The PDK used here is ASAP7 with modified .lib files: the timing, capacitance and power values were changed, while the .lef, .gds and wire RC files are unchanged. All results below are for the modified .lib, and differ from what the original PDK gives.

<file path="config.mk">
export PLATFORM = asap7
export DESIGN_NAME = cardgame21_table
export DESIGN_NICKNAME = d
export VERILOG_FILES = /design/src/rtl/cardgame21_pkg.sv /design/src/rtl/edge_detect.sv /design/src/rtl/cardgame21_table.sv
export SDC_FILE = /design/constraint.sdc
export NUM_CORES = 1
export LEC_CHECK = 0
export BUFFER_PORTS_ARGS = -buffer_cell BUFx4_ASAP7_75t_R
export CAP_MARGIN = 25
export CORE_MARGIN = 1
export CORE_UTILIZATION = 41
export CORNER = WC
export DETAILED_ROUTE_END_ITERATION = 7
export PLACE_DENSITY_LB_ADDON = 0.1
export SLEW_MARGIN = 20
export SYNTH_ARGS = -nofsm -noshare
export SYNTH_HDL_FRONTEND = slang
export SYNTH_SLANG_ARGS = --single-unit
export WC_NLDM_LIB_FILES = /design/modified/asap7sc7p5t_AO_RVT_SS_nldm_211120.lib /design/modified/asap7sc7p5t_INVBUF_RVT_SS_nldm_220122.lib /design/modified/asap7sc7p5t_OA_RVT_SS_nldm_211120.lib /design/modified/asap7sc7p5t_SIMPLE_RVT_SS_nldm_211120.lib /design/modified/asap7sc7p5t_SEQ_RVT_SS_nldm_220123.lib
</file>
<file path="constraint.sdc">
# times in ps, capacitances in fF
create_clock -name clock -period 1660 [get_ports clock]
set_input_delay 166 -clock clock [delete_from_list [all_inputs] [get_ports clock]]
set_output_delay 166 -clock clock [all_outputs]
set_load 0.5 [all_outputs]
</file>
<file path="src/rtl/cardgame21_pkg.sv">
//==============================================================================
// Module      : cardgame21_pkg
// Description : Shared encodings, FSM states and default thresholds for the
//               multi-player 21 table and its display logic.
// Revision    : 1.0
//==============================================================================
`default_nettype none

package cardgame21_pkg;

    localparam logic [1:0] c_PENDING = 2'b00;
    localparam logic [1:0] c_WIN     = 2'b01;
    localparam logic [1:0] c_LOSE    = 2'b10;
    localparam logic [1:0] c_PUSH    = 2'b11;

    localparam logic [1:0] c_PHASE_PLAYERS = 2'b00;
    localparam logic [1:0] c_PHASE_DEALER  = 2'b01;
    localparam logic [1:0] c_PHASE_DONE    = 2'b10;

    localparam int c_DEF_TARGET       = 21;
    localparam int c_DEF_DEALER_STAND = 17;
    localparam int c_DEF_CARD_MAX     = 10;

    typedef enum logic [2:0] {
        P_WAIT  = 3'd0,
        P_ADD   = 3'd1,
        P_CHECK = 3'd2,
        D_DRAW  = 3'd3,
        D_ADD   = 3'd4,
        D_CHECK = 3'd5,
        RESOLVE = 3'd6,
        DONE    = 3'd7
    } state_t;

    // RESOLVE still belongs to the dealer phase; only DONE reports completion.
    function automatic logic [1:0] phase_of(input state_t s);
        case (s)
            P_WAIT, P_ADD, P_CHECK:           phase_of = c_PHASE_PLAYERS;
            D_DRAW, D_ADD, D_CHECK, RESOLVE:  phase_of = c_PHASE_DEALER;
            default:                          phase_of = c_PHASE_DONE;
        endcase
    endfunction

endpackage

`default_nettype wire

</file>
<file path="src/rtl/edge_detect.sv">
//==============================================================================
// Module      : edge_detect
// Description : Registers a level input and emits a one-cycle rising-edge pulse.
// Revision    : 1.0
//==============================================================================
`default_nettype none

module edge_detect (
    input  logic clock,
    input  logic reset,
    input  logic level,
    output logic pulse
);

    logic r_level_q;

    always_ff @(posedge clock) begin
        if (reset) begin
            r_level_q <= 1'b0;
        end else begin
            r_level_q <= level;
        end
    end

    assign pulse = level & ~r_level_q;

endmodule

`default_nettype wire

</file>
<file path="src/rtl/cardgame21_table.sv">
//==============================================================================
// Module      : cardgame21_table
// Description : One round of 21 for N_PLAYERS players against an automatic
//               dealer, with per-player win/lose/push resolution.
// Revision    : 1.0
//==============================================================================
`default_nettype none

module cardgame21_table
    import cardgame21_pkg::*;
#(
    parameter int N_PLAYERS    = 2,
    parameter int SCORE_W      = 6,
    parameter int TARGET       = c_DEF_TARGET,
    parameter int DEALER_STAND = c_DEF_DEALER_STAND,
    parameter int CARD_MAX     = c_DEF_CARD_MAX
) (
    input  logic                           clock,
    input  logic                           reset,
    input  logic                           draw,
    input  logic                           next,
    input  logic [3:0]                     card_in,
    output logic [N_PLAYERS*SCORE_W-1:0]   player_scores,
    output logic [SCORE_W-1:0]             dealer_score,
    output logic [3:0]                     last_card,
    output logic [2:0]                     active_player,
    output logic [1:0]                     phase,
    output logic [2*N_PLAYERS-1:0]         results
);

    localparam logic [SCORE_W-1:0] c_TARGET   = SCORE_W'(TARGET);
    localparam logic [SCORE_W-1:0] c_STAND    = SCORE_W'(DEALER_STAND);
    localparam logic [3:0]         c_CARD_MAX = 4'(CARD_MAX);
    localparam logic [2:0]         c_LAST     = 3'(N_PLAYERS - 1);

    state_t             r_state, w_state_nxt;
    logic [SCORE_W-1:0] r_score  [N_PLAYERS];
    logic [SCORE_W-1:0] w_score_nxt [N_PLAYERS];
    logic [1:0]         r_result [N_PLAYERS];
    logic [1:0]         w_result_nxt [N_PLAYERS];
    logic [SCORE_W-1:0] r_dealer, w_dealer_nxt;
    logic [3:0]         r_last_card, w_last_card_nxt;
    logic [2:0]         r_active, w_active_nxt;
    logic               r_stand, w_stand_nxt;

    logic               w_draw_edge, w_next_edge;
    logic [3:0]         w_card;
    logic [SCORE_W-1:0] w_cur_score;
    logic               w_all_bust;

    edge_detect u_draw_edge (
        .clock (clock),
        .reset (reset),
        .level (draw),
        .pulse (w_draw_edge)
    );

    edge_detect u_next_edge (
        .clock (clock),
        .reset (reset),
        .level (next),
        .pulse (w_next_edge)
    );

    assign w_card = (card_in == 4'd0 || card_in > c_CARD_MAX) ? c_CARD_MAX : card_in;

    // Before RESOLVE, a LOSE result can only mean the player busted.
    always_comb begin
        w_cur_score = '0;
        w_all_bust  = 1'b1;
        for (int i = 0; i < N_PLAYERS; i++) begin
            if (r_active == 3'(i)) begin
                w_cur_score = r_score[i];
            end
            if (r_result[i] != c_LOSE) begin
                w_all_bust = 1'b0;
            end
        end
    end

    always_comb begin
        w_state_nxt     = r_state;
        w_dealer_nxt    = r_dealer;
        w_last_card_nxt = r_last_card;
        w_active_nxt    = r_active;
        w_stand_nxt     = r_stand;
        for (int i = 0; i < N_PLAYERS; i++) begin
            w_score_nxt[i]  = r_score[i];
            w_result_nxt[i] = r_result[i];
        end

        case (r_state)
            P_WAIT: begin
                if (w_next_edge) begin
                    w_stand_nxt = 1'b1;
                    w_state_nxt = P_CHECK;
                end else if (w_draw_edge) begin
                    w_last_card_nxt = w_card;
                    w_state_nxt     = P_ADD;
                end
            end
            P_ADD: begin
                for (int i = 0; i < N_PLAYERS; i++) begin
                    if (r_active == 3'(i)) begin
                        w_score_nxt[i] = r_score[i] + SCORE_W'(r_last_card);
                    end
                end
                w_state_nxt = P_CHECK;
            end
            P_CHECK: begin
                if (w_cur_score > c_TARGET) begin
                    for (int i = 0; i < N_PLAYERS; i++) begin
                        if (r_active == 3'(i)) begin
                            w_result_nxt[i] = c_LOSE;
                        end
                    end
                end
                if (w_cur_score >= c_TARGET || r_stand) begin
                    w_stand_nxt = 1'b0;
                    if (r_active == c_LAST) begin
                        w_state_nxt = D_DRAW;
                    end else begin
                        w_active_nxt = r_active + 3'd1;
                        w_state_nxt  = P_WAIT;
                    end
                end else begin
                    w_state_nxt = P_WAIT;
                end
            end
            D_DRAW: begin
                if (w_all_bust) begin
                    w_state_nxt = RESOLVE;
                end else if (r_dealer < c_STAND) begin
                    w_last_card_nxt = w_card;
                    w_state_nxt     = D_ADD;
                end else begin
                    w_state_nxt = RESOLVE;
                end
            end
            D_ADD: begin
                w_dealer_nxt = r_dealer + SCORE_W'(r_last_card);
                w_state_nxt  = D_CHECK;
            end
            D_CHECK: begin
                w_state_nxt = D_DRAW;
            end
            RESOLVE: begin
                for (int i = 0; i < N_PLAYERS; i++) begin
                    if (r_result[i] != c_LOSE) begin
                        if (r_dealer > c_TARGET || r_score[i] > r_dealer) begin
                            w_result_nxt[i] = c_WIN;
                        end else if (r_score[i] == r_dealer) begin
                            w_result_nxt[i] = c_PUSH;
                        end else begin
                            w_result_nxt[i] = c_LOSE;
                        end
                    end
                end
                w_state_nxt = DONE;
            end
            DONE: begin
                if (w_draw_edge || w_next_edge) begin
                    for (int i = 0; i < N_PLAYERS; i++) begin
                        w_score_nxt[i]  = '0;
                        w_result_nxt[i] = c_PENDING;
                    end
                    w_dealer_nxt    = '0;
                    w_last_card_nxt = '0;
                    w_active_nxt    = '0;
                    w_stand_nxt     = 1'b0;
                    w_state_nxt     = P_WAIT;
                end
            end
            default: w_state_nxt = P_WAIT;
        endcase
    end

    always_ff @(posedge clock) begin
        if (reset) begin
            r_state     <= P_WAIT;
            r_dealer    <= '0;
            r_last_card <= '0;
            r_active    <= '0;
            r_stand     <= 1'b0;
            for (int i = 0; i < N_PLAYERS; i++) begin
                r_score[i]  <= '0;
                r_result[i] <= c_PENDING;
            end
        end else begin
            r_state     <= w_state_nxt;
            r_dealer    <= w_dealer_nxt;
            r_last_card <= w_last_card_nxt;
            r_active    <= w_active_nxt;
            r_stand     <= w_stand_nxt;
            for (int i = 0; i < N_PLAYERS; i++) begin
                r_score[i]  <= w_score_nxt[i];
                r_result[i] <= w_result_nxt[i];
            end
        end
    end

    for (genvar g = 0; g < N_PLAYERS; g++) begin : g_pack
        assign player_scores[g*SCORE_W +: SCORE_W] = r_score[g];
        assign results[2*g +: 2]                   = r_result[g];
    end

    assign dealer_score  = r_dealer;
    assign last_card     = r_last_card;
    assign active_player = r_active;
    assign phase         = phase_of(r_state);

endmodule

`default_nettype wire

</file>
<file path="asap7_excerpts/config.mk">
# Excerpt of asap7/config.mk
# The design's config.mk overrides what is set with ?=.
export DONT_USE_CELLS          = *x1p*_ASAP7* *xp*_ASAP7*
export DONT_USE_CELLS          += SDF* ICG*
export MIN_ROUTING_LAYER       ?= M2
export MIN_CLK_ROUTING_LAYER   ?= M4
export MAX_ROUTING_LAYER       ?= M7
</file>
<file path="asap7_excerpts/tech.lef">
# Excerpt of asap7/lef/asap7_tech_1x_201209.lef
LAYER M2
  TYPE ROUTING ;
  DIRECTION HORIZONTAL ;
  WIDTH 0.018 ;
  PITCH 0.045 0.036 ;
END M2
LAYER M3
  TYPE ROUTING ;
  DIRECTION VERTICAL ;
  PITCH 0.036 ;
  WIDTH 0.018 ;
END M3
LAYER M4
  TYPE ROUTING ;
  DIRECTION HORIZONTAL ;
  PITCH 0.048 ;
  WIDTH 0.024 ;
END M4
LAYER M5
  TYPE ROUTING ;
  DIRECTION VERTICAL ;
  PITCH 0.048 ;
  WIDTH 0.024 ;
END M5
LAYER M6
  TYPE ROUTING ;
  DIRECTION HORIZONTAL ;
  PITCH 0.064 ;
  WIDTH 0.032 ;
END M6
LAYER M7
  TYPE ROUTING ;
  DIRECTION VERTICAL ;
  PITCH 0.064 ;
  WIDTH 0.032 ;
  TYPE ROUTING ;
  DIRECTION VERTICAL ;
END M7
# Excerpt of asap7/lef/asap7sc7p5t_28_R_1x_220121a.lef
SITE asap7sc7p5t
  CLASS CORE ;
  SIZE 0.054 BY 0.270 ;
END asap7sc7p5t
</file>
<file path="asap7_excerpts/setRC.tcl">
# Excerpt of asap7/setRC.tcl
# Resistance in kohm and capacitance in fF, per um of wire. Final timing uses extracted values instead.
set_layer_rc -layer M2 -resistance 4.62311E-02 -capacitance 1.84542E-01
set_layer_rc -layer M3 -resistance 3.63251E-02 -capacitance 1.53955E-01
set_layer_rc -layer M4 -resistance 2.03083E-02 -capacitance 1.89434E-01
set_layer_rc -layer M5 -resistance 1.93005E-02 -capacitance 1.71593E-01
set_layer_rc -layer M6 -resistance 1.18619E-02 -capacitance 1.76146E-01
set_layer_rc -layer M7 -resistance 1.25311E-02 -capacitance 1.47030E-01
set_wire_rc -signal -resistance 3.23151E-02 -capacitance 1.73323E-01
set_wire_rc -clock -resistance 5.13971E-02 -capacitance 1.44549E-01
</file>
<file path="asap7_excerpts/modified/cells.lib">
/* modified .lib (not the original values) */
/* An excerpt, not the whole library; the values are the modified ones that the flow read. Cells:
   for some kinds of gate, the type with the most instances after synthesis of run 1. Some cells of
   the worst setup path after synthesis of run 1 are included. Some of that path's arcs have their
   delay table, with only the index points near the path's slews and loads. Where several tables fit
   an arc's edges, the slowest sets its delay; tables that set no delay on this path are left out.
   Further tables are examples, with their first few index points only. All files have the units and
   conditions of the first. Other cells, attributes and tables are omitted. */
/* /design/modified/asap7sc7p5t_AO_RVT_SS_nldm_211120.lib (modified) */
library (asap7sc7p5t_AO_RVT_SS_nldm_211120) {
  delay_model : table_lookup;
  capacitive_load_unit (1,ff);
  leakage_power_unit : "1pW";
  time_unit : "1ps";
  voltage_unit : "1V";
  nom_voltage : 0.63;
  lu_table_template (delay_template_7x7_x1) {
    variable_1 : input_net_transition;
    variable_2 : total_output_net_capacitance;
  }
  cell (AO21x1_ASAP7_75t_R) {
    area : 0.08748;
    leakage_power () {
      value : 2058.29;
    }
    pin (Y) {
      direction : output;
      function : "(A1 * A2) + (B)";
      timing () {
        related_pin : "A1";
        timing_sense : positive_unate;
        timing_type : combinational;
        cell_rise (delay_template_7x7_x1) {
          index_1 ("5, 10");
          index_2 ("0.72, 1.44");
          values ( \
            "36.305, 44.0304", \
            "38.1628, 45.8929" \
          );
        }
      }
    }
    pin (A1) {
      direction : input;
      capacitance : 0.555666;
    }
    pin (A2) {
      direction : input;
      capacitance : 0.570512;
    }
    pin (B) {
      direction : input;
      capacitance : 0.571472;
    }
  }
}
/* /design/modified/asap7sc7p5t_INVBUF_RVT_SS_nldm_220122.lib (modified) */
library (asap7sc7p5t_INVBUF_RVT_SS_nldm_211120) {
  lu_table_template (delay_template_7x7_x1) {
    variable_1 : input_net_transition;
    variable_2 : total_output_net_capacitance;
  }
  cell (BUFx2_ASAP7_75t_R) {
    area : 0.0729;
    leakage_power () {
      value : 3149.45;
    }
    pin (Y) {
      direction : output;
      function : "A";
      timing () {
        related_pin : "A";
        timing_sense : positive_unate;
        timing_type : combinational;
        cell_fall (delay_template_7x7_x1) {
          index_1 ("20, 40, 80");
          index_2 ("1.44, 2.88, 5.76, 11.52");
          values ( \
            "58.666, 66.9405, 81.0028, 106.816", \
            "71.1808, 79.469, 93.4755, 119.021", \
            "90.9333, 99.7708, 114.316, 140.27" \
          );
        }
      }
    }
    pin (A) {
      direction : input;
      capacitance : 0.41533;
    }
  }
  cell (INVx1_ASAP7_75t_R) {
    area : 0.04374;
    leakage_power () {
      value : 961.735;
    }
    pin (Y) {
      direction : output;
      function : "!A";
      timing () {
        related_pin : "A";
        timing_sense : negative_unate;
        timing_type : combinational;
        cell_fall (delay_template_7x7_x1) {
          index_1 ("80, 160");
          index_2 ("0.72, 1.44");
          values ( \
            "28.8273, 38.3833", \
            "39.0096, 52.2051" \
          );
        }
      }
    }
    pin (A) {
      direction : input;
      capacitance : 0.572978;
    }
  }
}
/* /design/modified/asap7sc7p5t_OA_RVT_SS_nldm_211120.lib (modified) */
library (asap7sc7p5t_OA_RVT_SS_nldm_211120) {
  lu_table_template (delay_template_7x7_x1) {
    variable_1 : input_net_transition;
    variable_2 : total_output_net_capacitance;
  }
  cell (OA211x2_ASAP7_75t_R) {
    area : 0.11664;
    leakage_power () {
      value : 4960.83;
    }
    pin (Y) {
      direction : output;
      function : "(A1 * B * C) + (A2 * B * C)";
      timing () {
        related_pin : "A1";
        timing_sense : positive_unate;
        timing_type : combinational;
        cell_rise (delay_template_7x7_x1) {
          index_1 ("5, 10");
          index_2 ("1.44, 2.88, 5.76");
          values ( \
            "51.8324, 60.771, 75.7335", \
            "53.7333, 62.65, 77.6305" \
          );
        }
      }
    }
    pin (A1) {
      direction : input;
      capacitance : 0.556597;
    }
    pin (A2) {
      direction : input;
      capacitance : 0.592126;
    }
    pin (B) {
      direction : input;
      capacitance : 0.448879;
    }
    pin (C) {
      direction : input;
      capacitance : 0.461442;
    }
  }
}
/* /design/modified/asap7sc7p5t_SIMPLE_RVT_SS_nldm_211120.lib (modified) */
library (asap7sc7p5t_SIMPLE_RVT_SS_nldm_211120) {
  lu_table_template (delay_template_7x7_x1) {
    variable_1 : input_net_transition;
    variable_2 : total_output_net_capacitance;
  }
  power_lut_template (power_template_7x7_x1) {
    variable_1 : input_transition_time;
    variable_2 : total_output_net_capacitance;
  }
  cell (AND2x2_ASAP7_75t_R) {
    area : 0.08748;
    leakage_power () {
      value : 3794.21;
    }
    pin (Y) {
      direction : output;
      function : "(A * B)";
      timing () {
        related_pin : "B";
        timing_sense : positive_unate;
        timing_type : combinational;
        cell_rise (delay_template_7x7_x1) {
          index_1 ("10, 20, 40");
          index_2 ("1.44, 2.88");
          values ( \
            "34.385, 40.9762", \
            "38.1204, 44.6935", \
            "45.4192, 51.9656" \
          );
        }
      }
      internal_power () {
        related_pin : "B";
        rise_power (power_template_7x7_x1) {
          index_1 ("5, 10");
          index_2 ("1.44, 2.88");
          values ( \
            "0.115244, 0.120265", \
            "0.113834, 0.118523" \
          );
        }
      }
    }
    pin (A) {
      direction : input;
      capacitance : 0.55042;
    }
    pin (B) {
      direction : input;
      capacitance : 0.603177;
    }
  }
  cell (FAx1_ASAP7_75t_R) {
    area : 0.20412;
    leakage_power () {
      value : 4368.59;
    }
    pin (CON) {
      direction : output;
      function : "(!A * !B) + (!A * !CI) + (!B * !CI)";
      timing () {
        related_pin : "CI";
        timing_sense : negative_unate;
        timing_type : combinational;
        when : "(A * !B)";
        cell_fall (delay_template_7x7_x1) {
          index_1 ("80, 160, 320");
          index_2 ("1.44, 2.88");
          values ( \
            "72.1585, 93.05", \
            "96.4988, 124.315", \
            "127.634, 166.591" \
          );
        }
      }
    }
    pin (SN) {
      direction : output;
      function : "(A * B * !CI) + (A * !B * CI) + (!A * B * CI) + (!A * !B * !CI)";
    }
    pin (A) {
      direction : input;
      capacitance : 1.53009;
    }
    pin (B) {
      direction : input;
      capacitance : 1.67419;
    }
    pin (CI) {
      direction : input;
      capacitance : 1.27045;
    }
  }
  cell (NAND2x1_ASAP7_75t_R) {
    area : 0.08748;
    leakage_power () {
      value : 2712.93;
    }
    pin (Y) {
      direction : output;
      function : "(!A) + (!B)";
      timing () {
        related_pin : "A";
        timing_sense : negative_unate;
        timing_type : combinational;
        cell_rise (delay_template_7x7_x1) {
          index_1 ("5, 10");
          index_2 ("0.72, 1.44, 2.88");
          values ( \
            "24.003, 31.614, 46.5153", \
            "26.6395, 34.3159, 49.279" \
          );
        }
      }
    }
    pin (A) {
      direction : input;
      capacitance : 0.786164;
    }
    pin (B) {
      direction : input;
      capacitance : 0.785777;
    }
  }
  cell (NOR2x1_ASAP7_75t_R) {
    area : 0.08748;
    leakage_power () {
      value : 2339.88;
    }
    pin (Y) {
      direction : output;
      function : "(!A * !B)";
      timing () {
        related_pin : "A";
        timing_sense : negative_unate;
        timing_type : combinational;
        cell_rise (delay_template_7x7_x1) {
          index_1 ("5, 10");
          index_2 ("0.72, 1.44, 2.88");
          values ( \
            "27.75, 37.0037, 55.3091", \
            "30.9978, 40.3202, 58.7008" \
          );
        }
      }
    }
    pin (A) {
      direction : input;
      capacitance : 1.10004;
    }
    pin (B) {
      direction : input;
      capacitance : 1.11812;
    }
  }
  cell (OR3x1_ASAP7_75t_R) {
    area : 0.08748;
    leakage_power () {
      value : 2211.2;
    }
    pin (Y) {
      direction : output;
      function : "(A) + (B) + (C)";
      timing () {
        related_pin : "B";
        timing_sense : positive_unate;
        timing_type : combinational;
        cell_fall (delay_template_7x7_x1) {
          index_1 ("40, 80, 160");
          index_2 ("1.44, 2.88, 5.76");
          values ( \
            "91.0305, 105.774, 131.234", \
            "103.693, 118.965, 144.635", \
            "121.876, 137.667, 164.102" \
          );
        }
      }
      internal_power () {
        related_pin : "C";
        rise_power (power_template_7x7_x1) {
          index_1 ("5, 10, 20");
          index_2 ("0.72, 1.44, 2.88");
          values ( \
            "0.0637859, 0.0660737, 0.0678783", \
            "0.0625109, 0.0647995, 0.0667255", \
            "0.0593843, 0.0613106, 0.0633412" \
          );
        }
      }
    }
    pin (A) {
      direction : input;
      capacitance : 0.488769;
    }
    pin (B) {
      direction : input;
      capacitance : 0.454704;
    }
    pin (C) {
      direction : input;
      capacitance : 0.455167;
    }
  }
  cell (XNOR2x2_ASAP7_75t_R) {
    area : 0.16038;
    leakage_power () {
      value : 6199.12;
    }
    pin (Y) {
      direction : output;
      function : "(A * B) + (!A * !B)";
      timing () {
        related_pin : "B";
        timing_sense : negative_unate;
        timing_type : combinational;
        when : "!A";
        cell_rise (delay_template_7x7_x1) {
          index_1 ("20, 40, 80");
          index_2 ("1.44, 2.88");
          values ( \
            "79.5275, 88.4175", \
            "89.089, 97.9941", \
            "102.361, 111.241" \
          );
        }
      }
    }
    pin (A) {
      direction : input;
      capacitance : 1.09165;
    }
    pin (B) {
      direction : input;
      capacitance : 1.03914;
    }
  }
}
/* /design/modified/asap7sc7p5t_SEQ_RVT_SS_nldm_220123.lib (modified) */
library (asap7sc7p5t_SEQ_RVT_SS_nldm_220123) {
  lu_table_template (delay_template_7x7) {
    variable_1 : input_net_transition;
    variable_2 : total_output_net_capacitance;
  }
  power_lut_template (passive_power_template_7x1) {
    variable_1 : input_transition_time;
  }
  cell (DFFHQNx1_ASAP7_75t_R) {
    area : 0.2916;
    leakage_power () {
      value : 4281.61;
    }
    pin (QN) {
      direction : output;
      function : "IQN";
      timing () {
        related_pin : "CLK";
        timing_sense : non_unate;
        timing_type : rising_edge;
        cell_fall (delay_template_7x7) {
          index_1 ("5, 10, 20");
          index_2 ("0.72, 1.44, 2.88");
          values ( \
            "106.862, 119.74, 140.011", \
            "109.672, 122.543, 142.834", \
            "115.281, 128.152, 148.429" \
          );
        }
      }
    }
    pin (CLK) {
      direction : input;
      capacitance : 0.442172;
      internal_power () {
        when : "(!D * !QN)";
        fall_power (passive_power_template_7x1) {
          index_1 ("5, 10, 20");
          values ( \
            "0.311398, 0.309947, 0.30712" \
          );
        }
      }
    }
    pin (D) {
      direction : input;
      capacitance : 0.519479;
    }
    ff (IQN,IQNN) {
      clocked_on : "CLK";
      next_state : "!D";
    }
  }
}
</file>
The following results are with the modified .lib, not the original.
### Use of the excerpt's cells after synthesis of run 1

Cells by type:

| cell type | number | total area (um2) |
|---|---|---|
| INVx1 | 43 | 1.881 |
| DFFHQNx1 | 35 | 10.206 |
| AND2x2 | 22 | 1.925 |
| OR3x1 | 22 | 1.925 |
| BUFx2 | 22 | 1.604 |
| AO21x1 | 19 | 1.662 |
| NAND2x1 | 19 | 1.662 |
| OA211x2 | 11 | 1.283 |
| NOR2x1 | 11 | 0.962 |
| FAx1 | 9 | 1.837 |
| XNOR2x2 | 6 | 0.962 |
| other types (27) | 105 | 12.903 |
| all cells | 324 | 38.812 |

### Cell delays on the worst setup path before layout of run 1

No wires, ideal clock.

| launch | value |
|---|---|
| path kind | register -> register |
| clock arrival at the launching flip-flop | 0.0 ps |

Arcs:

| cell type | arc | edges | input transition (ps) | fanout | output load (fF) | arc delay (ps) | arrival at the output (ps) |
|---|---|---|---|---|---|---|---|
| DFFHQNx1 | CLK->QN | rise->fall | 0.0 | 1 | 0.42 | 98.6 | 98.6 |
| BUFx2 | A->Y | fall->fall | 41.2 | 9 | 5.65 | 93.6 | 192.2 |
| OR2x2 | A->Y | fall->fall | 62.8 | 1 | 0.42 | 73.7 | 265.8 |
| BUFx2 | A->Y | fall->fall | 24.8 | 1 | 1.27 | 60.7 | 326.6 |
| FAx1 | CI->CON | fall->rise | 25.4 | 1 | 0.57 | 45.4 | 371.9 |
| INVx1 | A->Y | rise->fall | 109.1 | 1 | 1.27 | 40.8 | 412.8 |
| FAx1 | CI->CON | fall->rise | 44.5 | 1 | 1.27 | 66.7 | 479.5 |
| FAx1 | CI->CON | rise->fall | 128.1 | 2 | 1.71 | 91.4 | 570.9 |
| OR3x1 | B->Y | fall->fall | 106.7 | 2 | 1.55 | 111.0 | 681.9 |
| XNOR2x2 | B->Y | fall->rise | 48.4 | 1 | 0.60 | 86.7 | 768.6 |
| AND2x2 | B->Y | rise->rise | 25.2 | 1 | 0.52 | 35.8 | 804.4 |

| at the end point | value |
|---|---|
| arrival time | 804.4 ps |
| data required time | 1615.3 ps |
| slack | 810.9 ps |

The following results are with the modified .lib, not the original.
==> summary.md, run 1 <==
| Metric | Value |
|---|---|
| CP top delay family | buffers and inverters |
| Share of cells above drive strength 1 | 34.49% |
| Initial core utilization | 42.49% |
| Row count | 35 |
| Port bufs | 38 |
| CP endpoint kind | output pin |
| Skew-Pair Late Insertion Delay | 150 ps |
| Critical Path Max Stage Delay | 184 ps |
| M3 WL | 396 um |
| Die W | 11.73 um |
| First-pass GRT wire length | 1343 um |
| #FFs+latches synth | 35 |
| CP arrival | 802 ps |
| Distinct cells, synth | 38 |
| Post-route ant nets | 0 |
| Syn Nets | 341 |
| Top Ports | 39 |
| Syn avg cell area | 0.1198 um2 |
| Initial drt markers | 74 |
| CP Class | reg -> out |
| Total Power | 35.43 uW |
| WL M4 | 53 um |
| Drt drc | 0 |
| Vias in the first global route | 2594 |
| Leading area contributor after synthesis | DFFHQNx1 |
| Synth async-reset ratio | 0% |
| Leak pwr | 1.080 uW |
| Crit path time final | 968.2 ps |
| CTS H-tree depth | 2 |
| NumNets Final | 361 |
| Period Utilization, post-route | 58.33% |
| Most frequent cell after synthesis | INVx1 |
| Synth-to-Final Area Change | 10.63% |
| RSZ-0062 raised after global routing | no |
| Die area | 137.6 um2 |
| Synth Flop Type | DFFHQNx1 |
| Crit-path cells | BUFx3 -> OR3x1 -> INVx1 -> BUFx4 |
| Power Dens Cells | 825.2 mW/mm2 |
| Top cells by area, synth | DFFHQNx1, AND2x2, OR3x1, INVx1, FAx1 |
| Die Y | 11.73 um |
| Run status | finished clean |
| Global Route Usage Sum | 7.726% |
| Uppermost layer routed | M5 |
| Post-CTS Hold Fix Bufs | 0 |
| Synth Warn # | 1 |
| Post-synth top area share | 26.30% |
| Post-CTS Setup Bufs | 0 |
| Final Hold Fails | 0 |
| Worst R2R Setup Slack | 756 ps |
| Relative slew slack | 25.67% |
| ANT cells | 0 |
| Startpoint Class | flip-flop |
| Pin count of the biggest net entering global routing | 19 |
| Routed vias/inst | 6.880 |
| Clock slew at reported path FFs | 94 ps |
| Final setup viols | 0 |
| Crit path required time | 1494 ps |
| Cell area after synthesis | 38.81 um2 |
| Final WL | 846 um |
| CTS Buf Count | 5 |
| Peak VDD IR | 0.2425 mV |
| Critical path peak fanout | 11 |
| Max Cap Violations | 0 |
| M2 wire length | 380 um |
| Final Util | 47.01% |
| CTS tree | done |
| Cells after Synth | 324 |
| Post-synth top cells | INVx1, DFFHQNx1, AND2x2, BUFx2, OR3x1 |
| Post-DP HPWL | 660.6 um |
| Crit-path slowest cell | DFFHQNx1 |
| CTS Buffer Depth | 2 |
| Global placer's final weighted congestion | 0.5385 |
| Fin Clk Skew | 14.83 ps |
| Total number of vias | 2855 |
| # resized after CTS | 0 |
| Clock sinks | 35 |
| Sequential-to-total area share from yosys stat | 26.30% |
| Min-delay worst type | in -> reg |
| Slew @ Worst Pin | 237.8 ps |
| F_max | 1033 MHz |
| Core ar. | 91.34 um2 |
| DR pass1 iterations | 4 |
| GR Overflow Total | 0 |
| Final Max Tran Viols | 0 |
| Buf/Inv on CP | 3 |
| Setup TNS Final | 0 ps |
| WL/cell | 2.039 um |
| CTS Root Cell | BUFx2 |
[path summary, 6_finish.rpt]
| kind | start | end | depth (start not counted) |
|---|---|---|---|
| hold reg to reg | r_result[0][0]$_SDFFE_PP0P_ | r_result[0][0]$_SDFFE_PP0P_ | 2 |
| setup reg to reg | r_state[2]$_SDFFE_PP0P_ | last_card[3]$_SDFFE_PP0P_ | 7 |
| setup / recovery | r_state[2]$_SDFFE_PP0P_ | phase[1] | 4 |
| hold / removal | draw | u_draw_edge.r_level_q$_SDFF_PP0_ | 2 |
[metrics by stage]
stage                     hold WS (ps)  instance area [um2]  instances  setup slack (ps)
after floorplan                  155.9                38.81        324             810.9
after global placement           168.5                42.22        405             801.0
after detailed placement         167.5                42.40        407             783.9
after CTS                        66.26                42.94        415             690.3
after global routing             57.37                42.94        415             651.7
final                            69.65                42.94        415             691.8
[registers in the layout, summed over array words and instances (netlist names)]
register / cells
r_result: 4
u_next_edge.r_level_q: 1
r_score: 12
r_state: 3
last_card: 4
r_stand: 1
dealer_score: 6
u_draw_edge.r_level_q: 1
active_player: 3
[placed cells by master (no fill, tap or decap), types with 7 or more instances in the layout]
cell      instances
INVx1            43
BUFx4            38
DFFHQNx1         35
OR3x1            22
AND2x2           22
NAND2x1          19
AO21x1           19
AND3x1           15
NOR2x1           11
OA211x2          11
FAx1              9
OA21x2            8
OR2x2             7
OR4x1             7
OAI21x1           7
[power breakdown]
group          total (uW)  internal (uW)  switching [uW]
Sequential           15.5           14.3            1.09
Combinational        10.4           4.12            5.32
Clock                9.56           2.58            6.96
[layout make-up]
| type | instances | area (um2) |
|---|---|---|
| Fill cell | 494 | 48.41 |
| Timing Repair Buffer | 43 | 4.316 |
| Clock inverter | 3 | 0.1750 |
| Inverter | 44 | 1.939 |
| Tap cell | 70 | 2.041 |
| Sequential cell | 35 | 10.21 |
| Multi-Input combinational cell | 215 | 23.90 |
| Clock buffer | 5 | 0.3645 |
[per-layer routing]
layer  up-vias  global-route usage (%)
M1        1122                       -
M2        1572                   19.44
M3         137                   14.56
M4          24                   2.116
M5           0                   1.491
M6           0                       0
M7           -                       0
[cell families (layout without fill, tap and decap cells)]
| kind of cell | count (synthesis) | in the layout | synth area share [%] |
|---|---|---|---|
| buffers and inverters | 74 | 95 | 12.13 |
| AO/OA/AOI/OAI | 75 | 75 | 23.44 |
| adder cells (fa/ha/maj) | 12 | 12 | 5.748 |
| XOR/XNOR | 11 | 11 | 4.545 |
| AND/OR/NAND/NOR | 117 | 117 | 27.84 |
| flip-flops | 35 | 35 | 26.30 |
Power figures use the tool's default switching activity.
==> run 2: changes to the inputs <==
clock period = 810 ps   (was 1660 ps; I/O delays follow)
The following results are with the modified .lib, not the original.
==> summary.md, run 2 (same netlist as run 1, synthesis figures left out) <==
| Metric | Value |
|---|---|
| Run status | finished clean |
| Fin Clk Skew | 11.86 ps |
| Sequential power share | 40.0% |
| Crit-path cells | BUFx3 -> NOR2x1 -> XNOR2x2 -> BUFx4 |
| Slew @ Worst Pin | 224.6 ps |
| Switching portion of total power | 34.45% |
| Clock slew at reported path FFs | 91 ps |
| Startpoint Class | flip-flop |
| CTS Buf Count | 5 |
| RSZ-0062 raised after global routing | yes |
| Vias in the first global route | 2689 |
| CTS Buffer Depth | 2 |
| CTS Root Cell | BUFx2 |
| Pin count of the biggest net entering global routing | 15 |
| First-pass GRT wire length | 1361 um |
| F_max | 1277 MHz |
| Die W | 11.73 um |
| Clock sinks | 35 |
| Post-route ant nets | 0 |
| Skew-Pair Late Insertion Delay | 144 ps |
| M3 WL | 405 um |
| Initial core utilization | 42.49% |
| Global Route Usage Sum | 7.850% |
| Critical Path Max Stage Delay | 170 ps |
| CP Class | reg -> out |
| Global placer's final weighted congestion | 0.5544 |
| Top Ports | 39 |
| Final Hold Fails | 0 |
| Critical path peak fanout | 11 |
| Largest register FFs | 12 |
| Max Cap Violations | 0 |
| Routed vias/inst | 6.738 |
| Biggest register | r_score |
| Min-delay worst type | in -> reg |
| Fillcell total | 518 |
| Core ar. | 91.34 um2 |
| Crit path required time | 729 ps |
| Final setup viols | 0 |
| Synth-to-Final Area Change | 17.36% |
| CTS H-tree depth | 2 |
| Pint | 49.58 uW |
| WL M4 | 72 um |
| Commonest cells after routing, fill and taps aside | INVx1, BUFx4, DFFHQNx1 |
| Clock network fraction of design power | 31.5% |
| Final Max Tran Viols | 0 |
| GR Overflow Total | 0 |
| Power Dens Cells | 1700 mW/mm2 |
| Die Y | 11.73 um |
| NumNets Final | 388 |
| CTS tree | done |
| Crit path time final | 782.9 ps |
| Commonest non-fill, non-tap cell in the layout | INVx1 |
| Drt drc | 0 |
| Final Util | 49.86% |
| ANT cells | 0 |
| NetSw | 26.68 uW |
| Share of cells above drive strength 1 | 39.52% |
| Leak pwr | 1.192 uW |
| WL/cell | 1.952 um |
| Logic pwr share | 28.6% |
| M2 wire length | 362 um |
| Post-DP HPWL | 695.3 um |
| Hold_ws | 22.54 ps |
| Total number of vias | 2978 |
| Row count | 35 |
| CP endpoint kind | output pin |
| DR pass1 iterations | 3 |
| Port bufs | 38 |
| Final WL | 863 um |
| Peak VDD IR | 0.5411 mV |
| CP arrival | 702 ps |
| Crit-path slowest cell | DFFHQNx1 |
| Die area | 137.6 um2 |
| Period Utilization, post-route | 96.66% |
| Relative slew slack | 29.81% |
| Initial drt markers | 70 |
run 2: cell count changes in the layout (fill, tap and decap cells not counted), sizes merged:
| cell | before | now |
|---|---|---|
| INV | 47 | 44 |
| BUF | 48 | 78 |
run 2: layer usage:
layer  global-route usage [%]  part of all wire, %
M7                          0                    0
M6                          0                    0
M5                      2.069                  2.5
M4                      1.881                  8.3
M3                      14.76                   47
M2                      19.54                   42
run 2: repair_timing:
item / 4_1_cts / 5_1_grt
endpoints found under the hold margin: 7 / 0
hold buffers: 3 / 0
setup endpoints to repair: 0 / 6
setup buffers: 0 / 3
resized for setup: 0 / 1
run 2: power by group through the flow:
stage / logic, uW / clock network [uW] / registers (uW)
CTS: 22.0 / 24.9 / 31.0
global route: 23.4 / 26.2 / 31.2
global placement: 21.8 / 0 / 32.1
floorplan: 18.0 / 0 / 31.6
finish: 22.1 / 24.4 / 31.0
detailed placement: 21.8 / 0 / 32.0
run 2: path summary, 6_finish.rpt:
| check | start | endpoint | slack (ps) | cells past startpoint |
|---|---|---|---|---|
| max reg2reg | last_card[0]$_SDFFE_PP0P_ | dealer_score[5]$_SDFFE_PP0P_ | 30 | 8 |
| max | r_state[0]$_SDFFE_PP0P_ | phase[0] | 27 | 4 |
| min reg2reg | r_result[0][0]$_SDFFE_PP0P_ | r_result[0][0]$_SDFFE_PP0P_ | 165 | 2 |
| min | card_in[2] | last_card[2]$_SDFFE_PP0P_ | 23 | 3 |
run 2: metrics by stage:
stage | instance area (um2) | worst slack, ps | TNS [ps] | power [uW] | std cells
floorplan | 39.19 | -12.44 | -21.71 | 49.64 | 324
global placement | 44.29 | 25.96 | 0 | 53.81 | 428
detailed placement | 44.29 | 16.92 | 0 | 53.82 | 428
CTS | 45.27 | 1.768 | 0 | 77.94 | 439
global route | 45.55 | -5.436 | -7.097 | 80.69 | 442
finish | 45.55 | 27.08 | 0 | 77.45 | 442
run 2: critical path, delay by kind of cell, from the launching register on:
family / cells / cell delay, ps
simple gates: 1 / 84
flops: 1 / 170
xor+xnor: 1 / 119
buf+inv: 2 / 184
run 2: area by class of cell:
cell class / instances / area, um2 / area share, %
flip-flops and latches: 35 / 10.22 / 22.44
inverters: 44 / 1.939 / 4.257
repair buffers: 70 / 6.692 / 14.69
multi-input cells: 215 / 23.90 / 52.46
well taps: 70 / 2.041 / 4.481
clock buffers: 8 / 0.7582 / 1.665
==> run 3: changes to the inputs <==
REMOVE_ABC_BUFFERS = 1   (was default)
SKIP_LAST_GASP = 1   (was default)
The following results are with the modified .lib, not the original.
==> summary.md, run 3 (same netlist as run 1, synthesis figures left out) <==
| Metric | Value |
|---|---|
| Run status | finished clean |
| Fin Clk Skew | 13.16 ps |
| CTS Root Cell | BUFx2 |
| Top Ports | 39 |
| Max Cap Violations | 0 |
| NumNets Final | 385 |
| Commonest non-fill, non-tap cell in the layout | INVx1 |
| M2 wire length | 373 um |
| Total number of vias | 2959 |
| Final Max Tran Viols | 0 |
| DR pass1 iterations | 3 |
| Crit-path cells | BUFx3 -> AND2x2 -> AO21x1 -> OR5x1 -> AOI221x1 -> BUFx3 -> OAI21x1 -> OA211x2 |
| Worst R2R Path Depth | 8 |
| Sequential power share | 42.8% |
| CP endpoint kind | flip-flop |
| Biggest register | r_score |
| Drt drc | 0 |
| Clock slew at reported path FFs | 87 ps |
| Power Dens Cells | 1593 mW/mm2 |
| Post-route ant nets | 0 |
| Die area | 137.6 um2 |
| Post-DP HPWL | 685 um |
| Period Utilization, post-route | 98.64% |
| Vias in the first global route | 2781 |
| Commonest cells after routing, fill and taps aside | INVx1, BUFx4, DFFHQNx1 |
| Relative slew slack | 29.63% |
| Largest register FFs | 12 |
| Port bufs | 38 |
| Final WL | 859 um |
| Global placer's final weighted congestion | 0.5472 |
| Initial drt markers | 37 |
| ANT cells | 0 |
| Final setup viols | 0 |
| Leak pwr | 1.171 uW |
| Setup TNS Final | 0 ps |
| RSZ-0062 raised after global routing | yes |
| CP arrival | 959 ps |
| M3 WL | 400 um |
| Startpoint Class | flip-flop |
| Synth-to-Final Area Change | 15.93% |
| Row count | 35 |
| GR Overflow Total | 0 |
| Multi-input logic area | 23.95 um2 |
| Peak VDD IR | 0.5650 mV |
| CP top delay family | compound AO/OA/AOI/OAI gates |
| Clock network fraction of design power | 26.4% |
| CTS tree | done |
| Most used cell, CP | BUFx3 |
| Crit path time final | 799.0 ps |
| Core ar. | 91.34 um2 |
| Die W | 11.73 um |
| Skew-Pair Late Insertion Delay | 143 ps |
| NetSw | 26.03 uW |
| WL M4 | 63 um |
| Die Y | 11.73 um |
| Critical Path Max Stage Delay | 188 ps |
| Global Route Usage Sum | 7.820% |
| Switching portion of total power | 36.30% |
| F_max | 1252 MHz |
| Share of cells above drive strength 1 | 38.96% |
| Clock sinks | 35 |
| Critical path peak fanout | 6 |
| Post-DP Area | 43.89 um2 |
| Worst Hold Path Cells | 3 |
| CTS H-tree depth | 2 |
| Buf/Inv on CP | 2 |
| WL/cell | 1.966 um |
| Logic pwr share | 30.7% |
| Slew @ Worst Pin | 225.2 ps |
| Routed vias/inst | 6.771 |
| CP Class | reg -> reg |
| Final Non-Filler Cells | 437 |
| First-pass GRT wire length | 1367 um |
| CTS Buffer Depth | 2 |
| Crit path required time | 970 ps |
| Crit-path slowest cell | DFFHQNx2 |
| Dpl cells | 424 |
| FF+latch area | 10.22 um2 |
| Pin count of the biggest net entering global routing | 15 |
| Fillcell total | 494 |
| Critical path depth | 8 |
| Final instance area | 44.99 um2 |
| CTS Buf Count | 5 |
| Final Hold Fails | 0 |
| Min-delay worst type | in -> reg |
| Pint | 44.49 uW |
| Initial core utilization | 42.49% |
## run 3: final timing paths
check	to	startpoint	slack, ps
setup / recovery	active_player[0]$_SDFFE_PP0P_	active_player[0]$_SDFFE_PP0P_	11
hold / removal	last_card[2]$_SDFFE_PP0P_	card_in[2]	26
setup reg to reg	active_player[0]$_SDFFE_PP0P_	active_player[0]$_SDFFE_PP0P_	11
hold reg to reg	r_result[0][0]$_SDFFE_PP0P_	r_result[0][0]$_SDFFE_PP0P_	164
## run 3: per-layer routing
| layer | vias up | global-route usage [%] | part of all wire [%] |
|---|---|---|---|
| M7 | - | 0 | 0 |
| M6 | 0 | 0 | 0 |
| M5 | 0 | 1.765 | 2.4 |
| M4 | 22 | 2.322 | 7.3 |
| M3 | 140 | 15.07 | 47 |
| M2 | 1631 | 18.86 | 43 |
| M1 | 1166 | - | - |
## run 3: layout make-up
type                       instances  area share, %
sequential                        35          22.72
tap                               70          4.537
multi-input combinational        215          53.24
clock buffer                       6          1.037
timing repair buffer              67          14.16
inverter                          44          4.310
## run 3: worst min-delay path, cell delays in order
cell    delay [ps]
BUFx4           63
AND4x1          32
OA21x2          48
## run 3: repair_timing
item / in CTS / in global routing
setup buffers: 0 / 4
gates resized for setup: 1 / 1
hold endpoints to repair: 4 / 0
pin swaps: 0 / 1
endpoints found under the setup margin: 4 / 3
hold buffers: 3 / 0
## run 3: stage by stage
stage	util [%]	hold slack, ps	setup slack, ps	power (uW)
floorplan	-	68.16	-20.87	47.15
global placement	48.04	165.6	-33.01	53.43
detailed placement	48.04	165.5	-41.96	53.39
CTS	48.81	24.45	0.7213	71.77
global route	49.26	17.14	-16.77	74.16
finish	49.26	26.17	10.98	71.69
## run 3: power groups by stage
| stage | logic (uW) | registers, uW | clock network (uW) |
|---|---|---|---|
| finish | 22.0 | 30.7 | 19.0 |
| global route | 23.1 | 30.9 | 20.2 |
| CTS | 21.7 | 30.9 | 19.2 |
| detailed placement | 21.5 | 31.9 | 0 |
| global placement | 21.5 | 31.9 | 0 |
| floorplan | 14.2 | 32.9 | 0 |
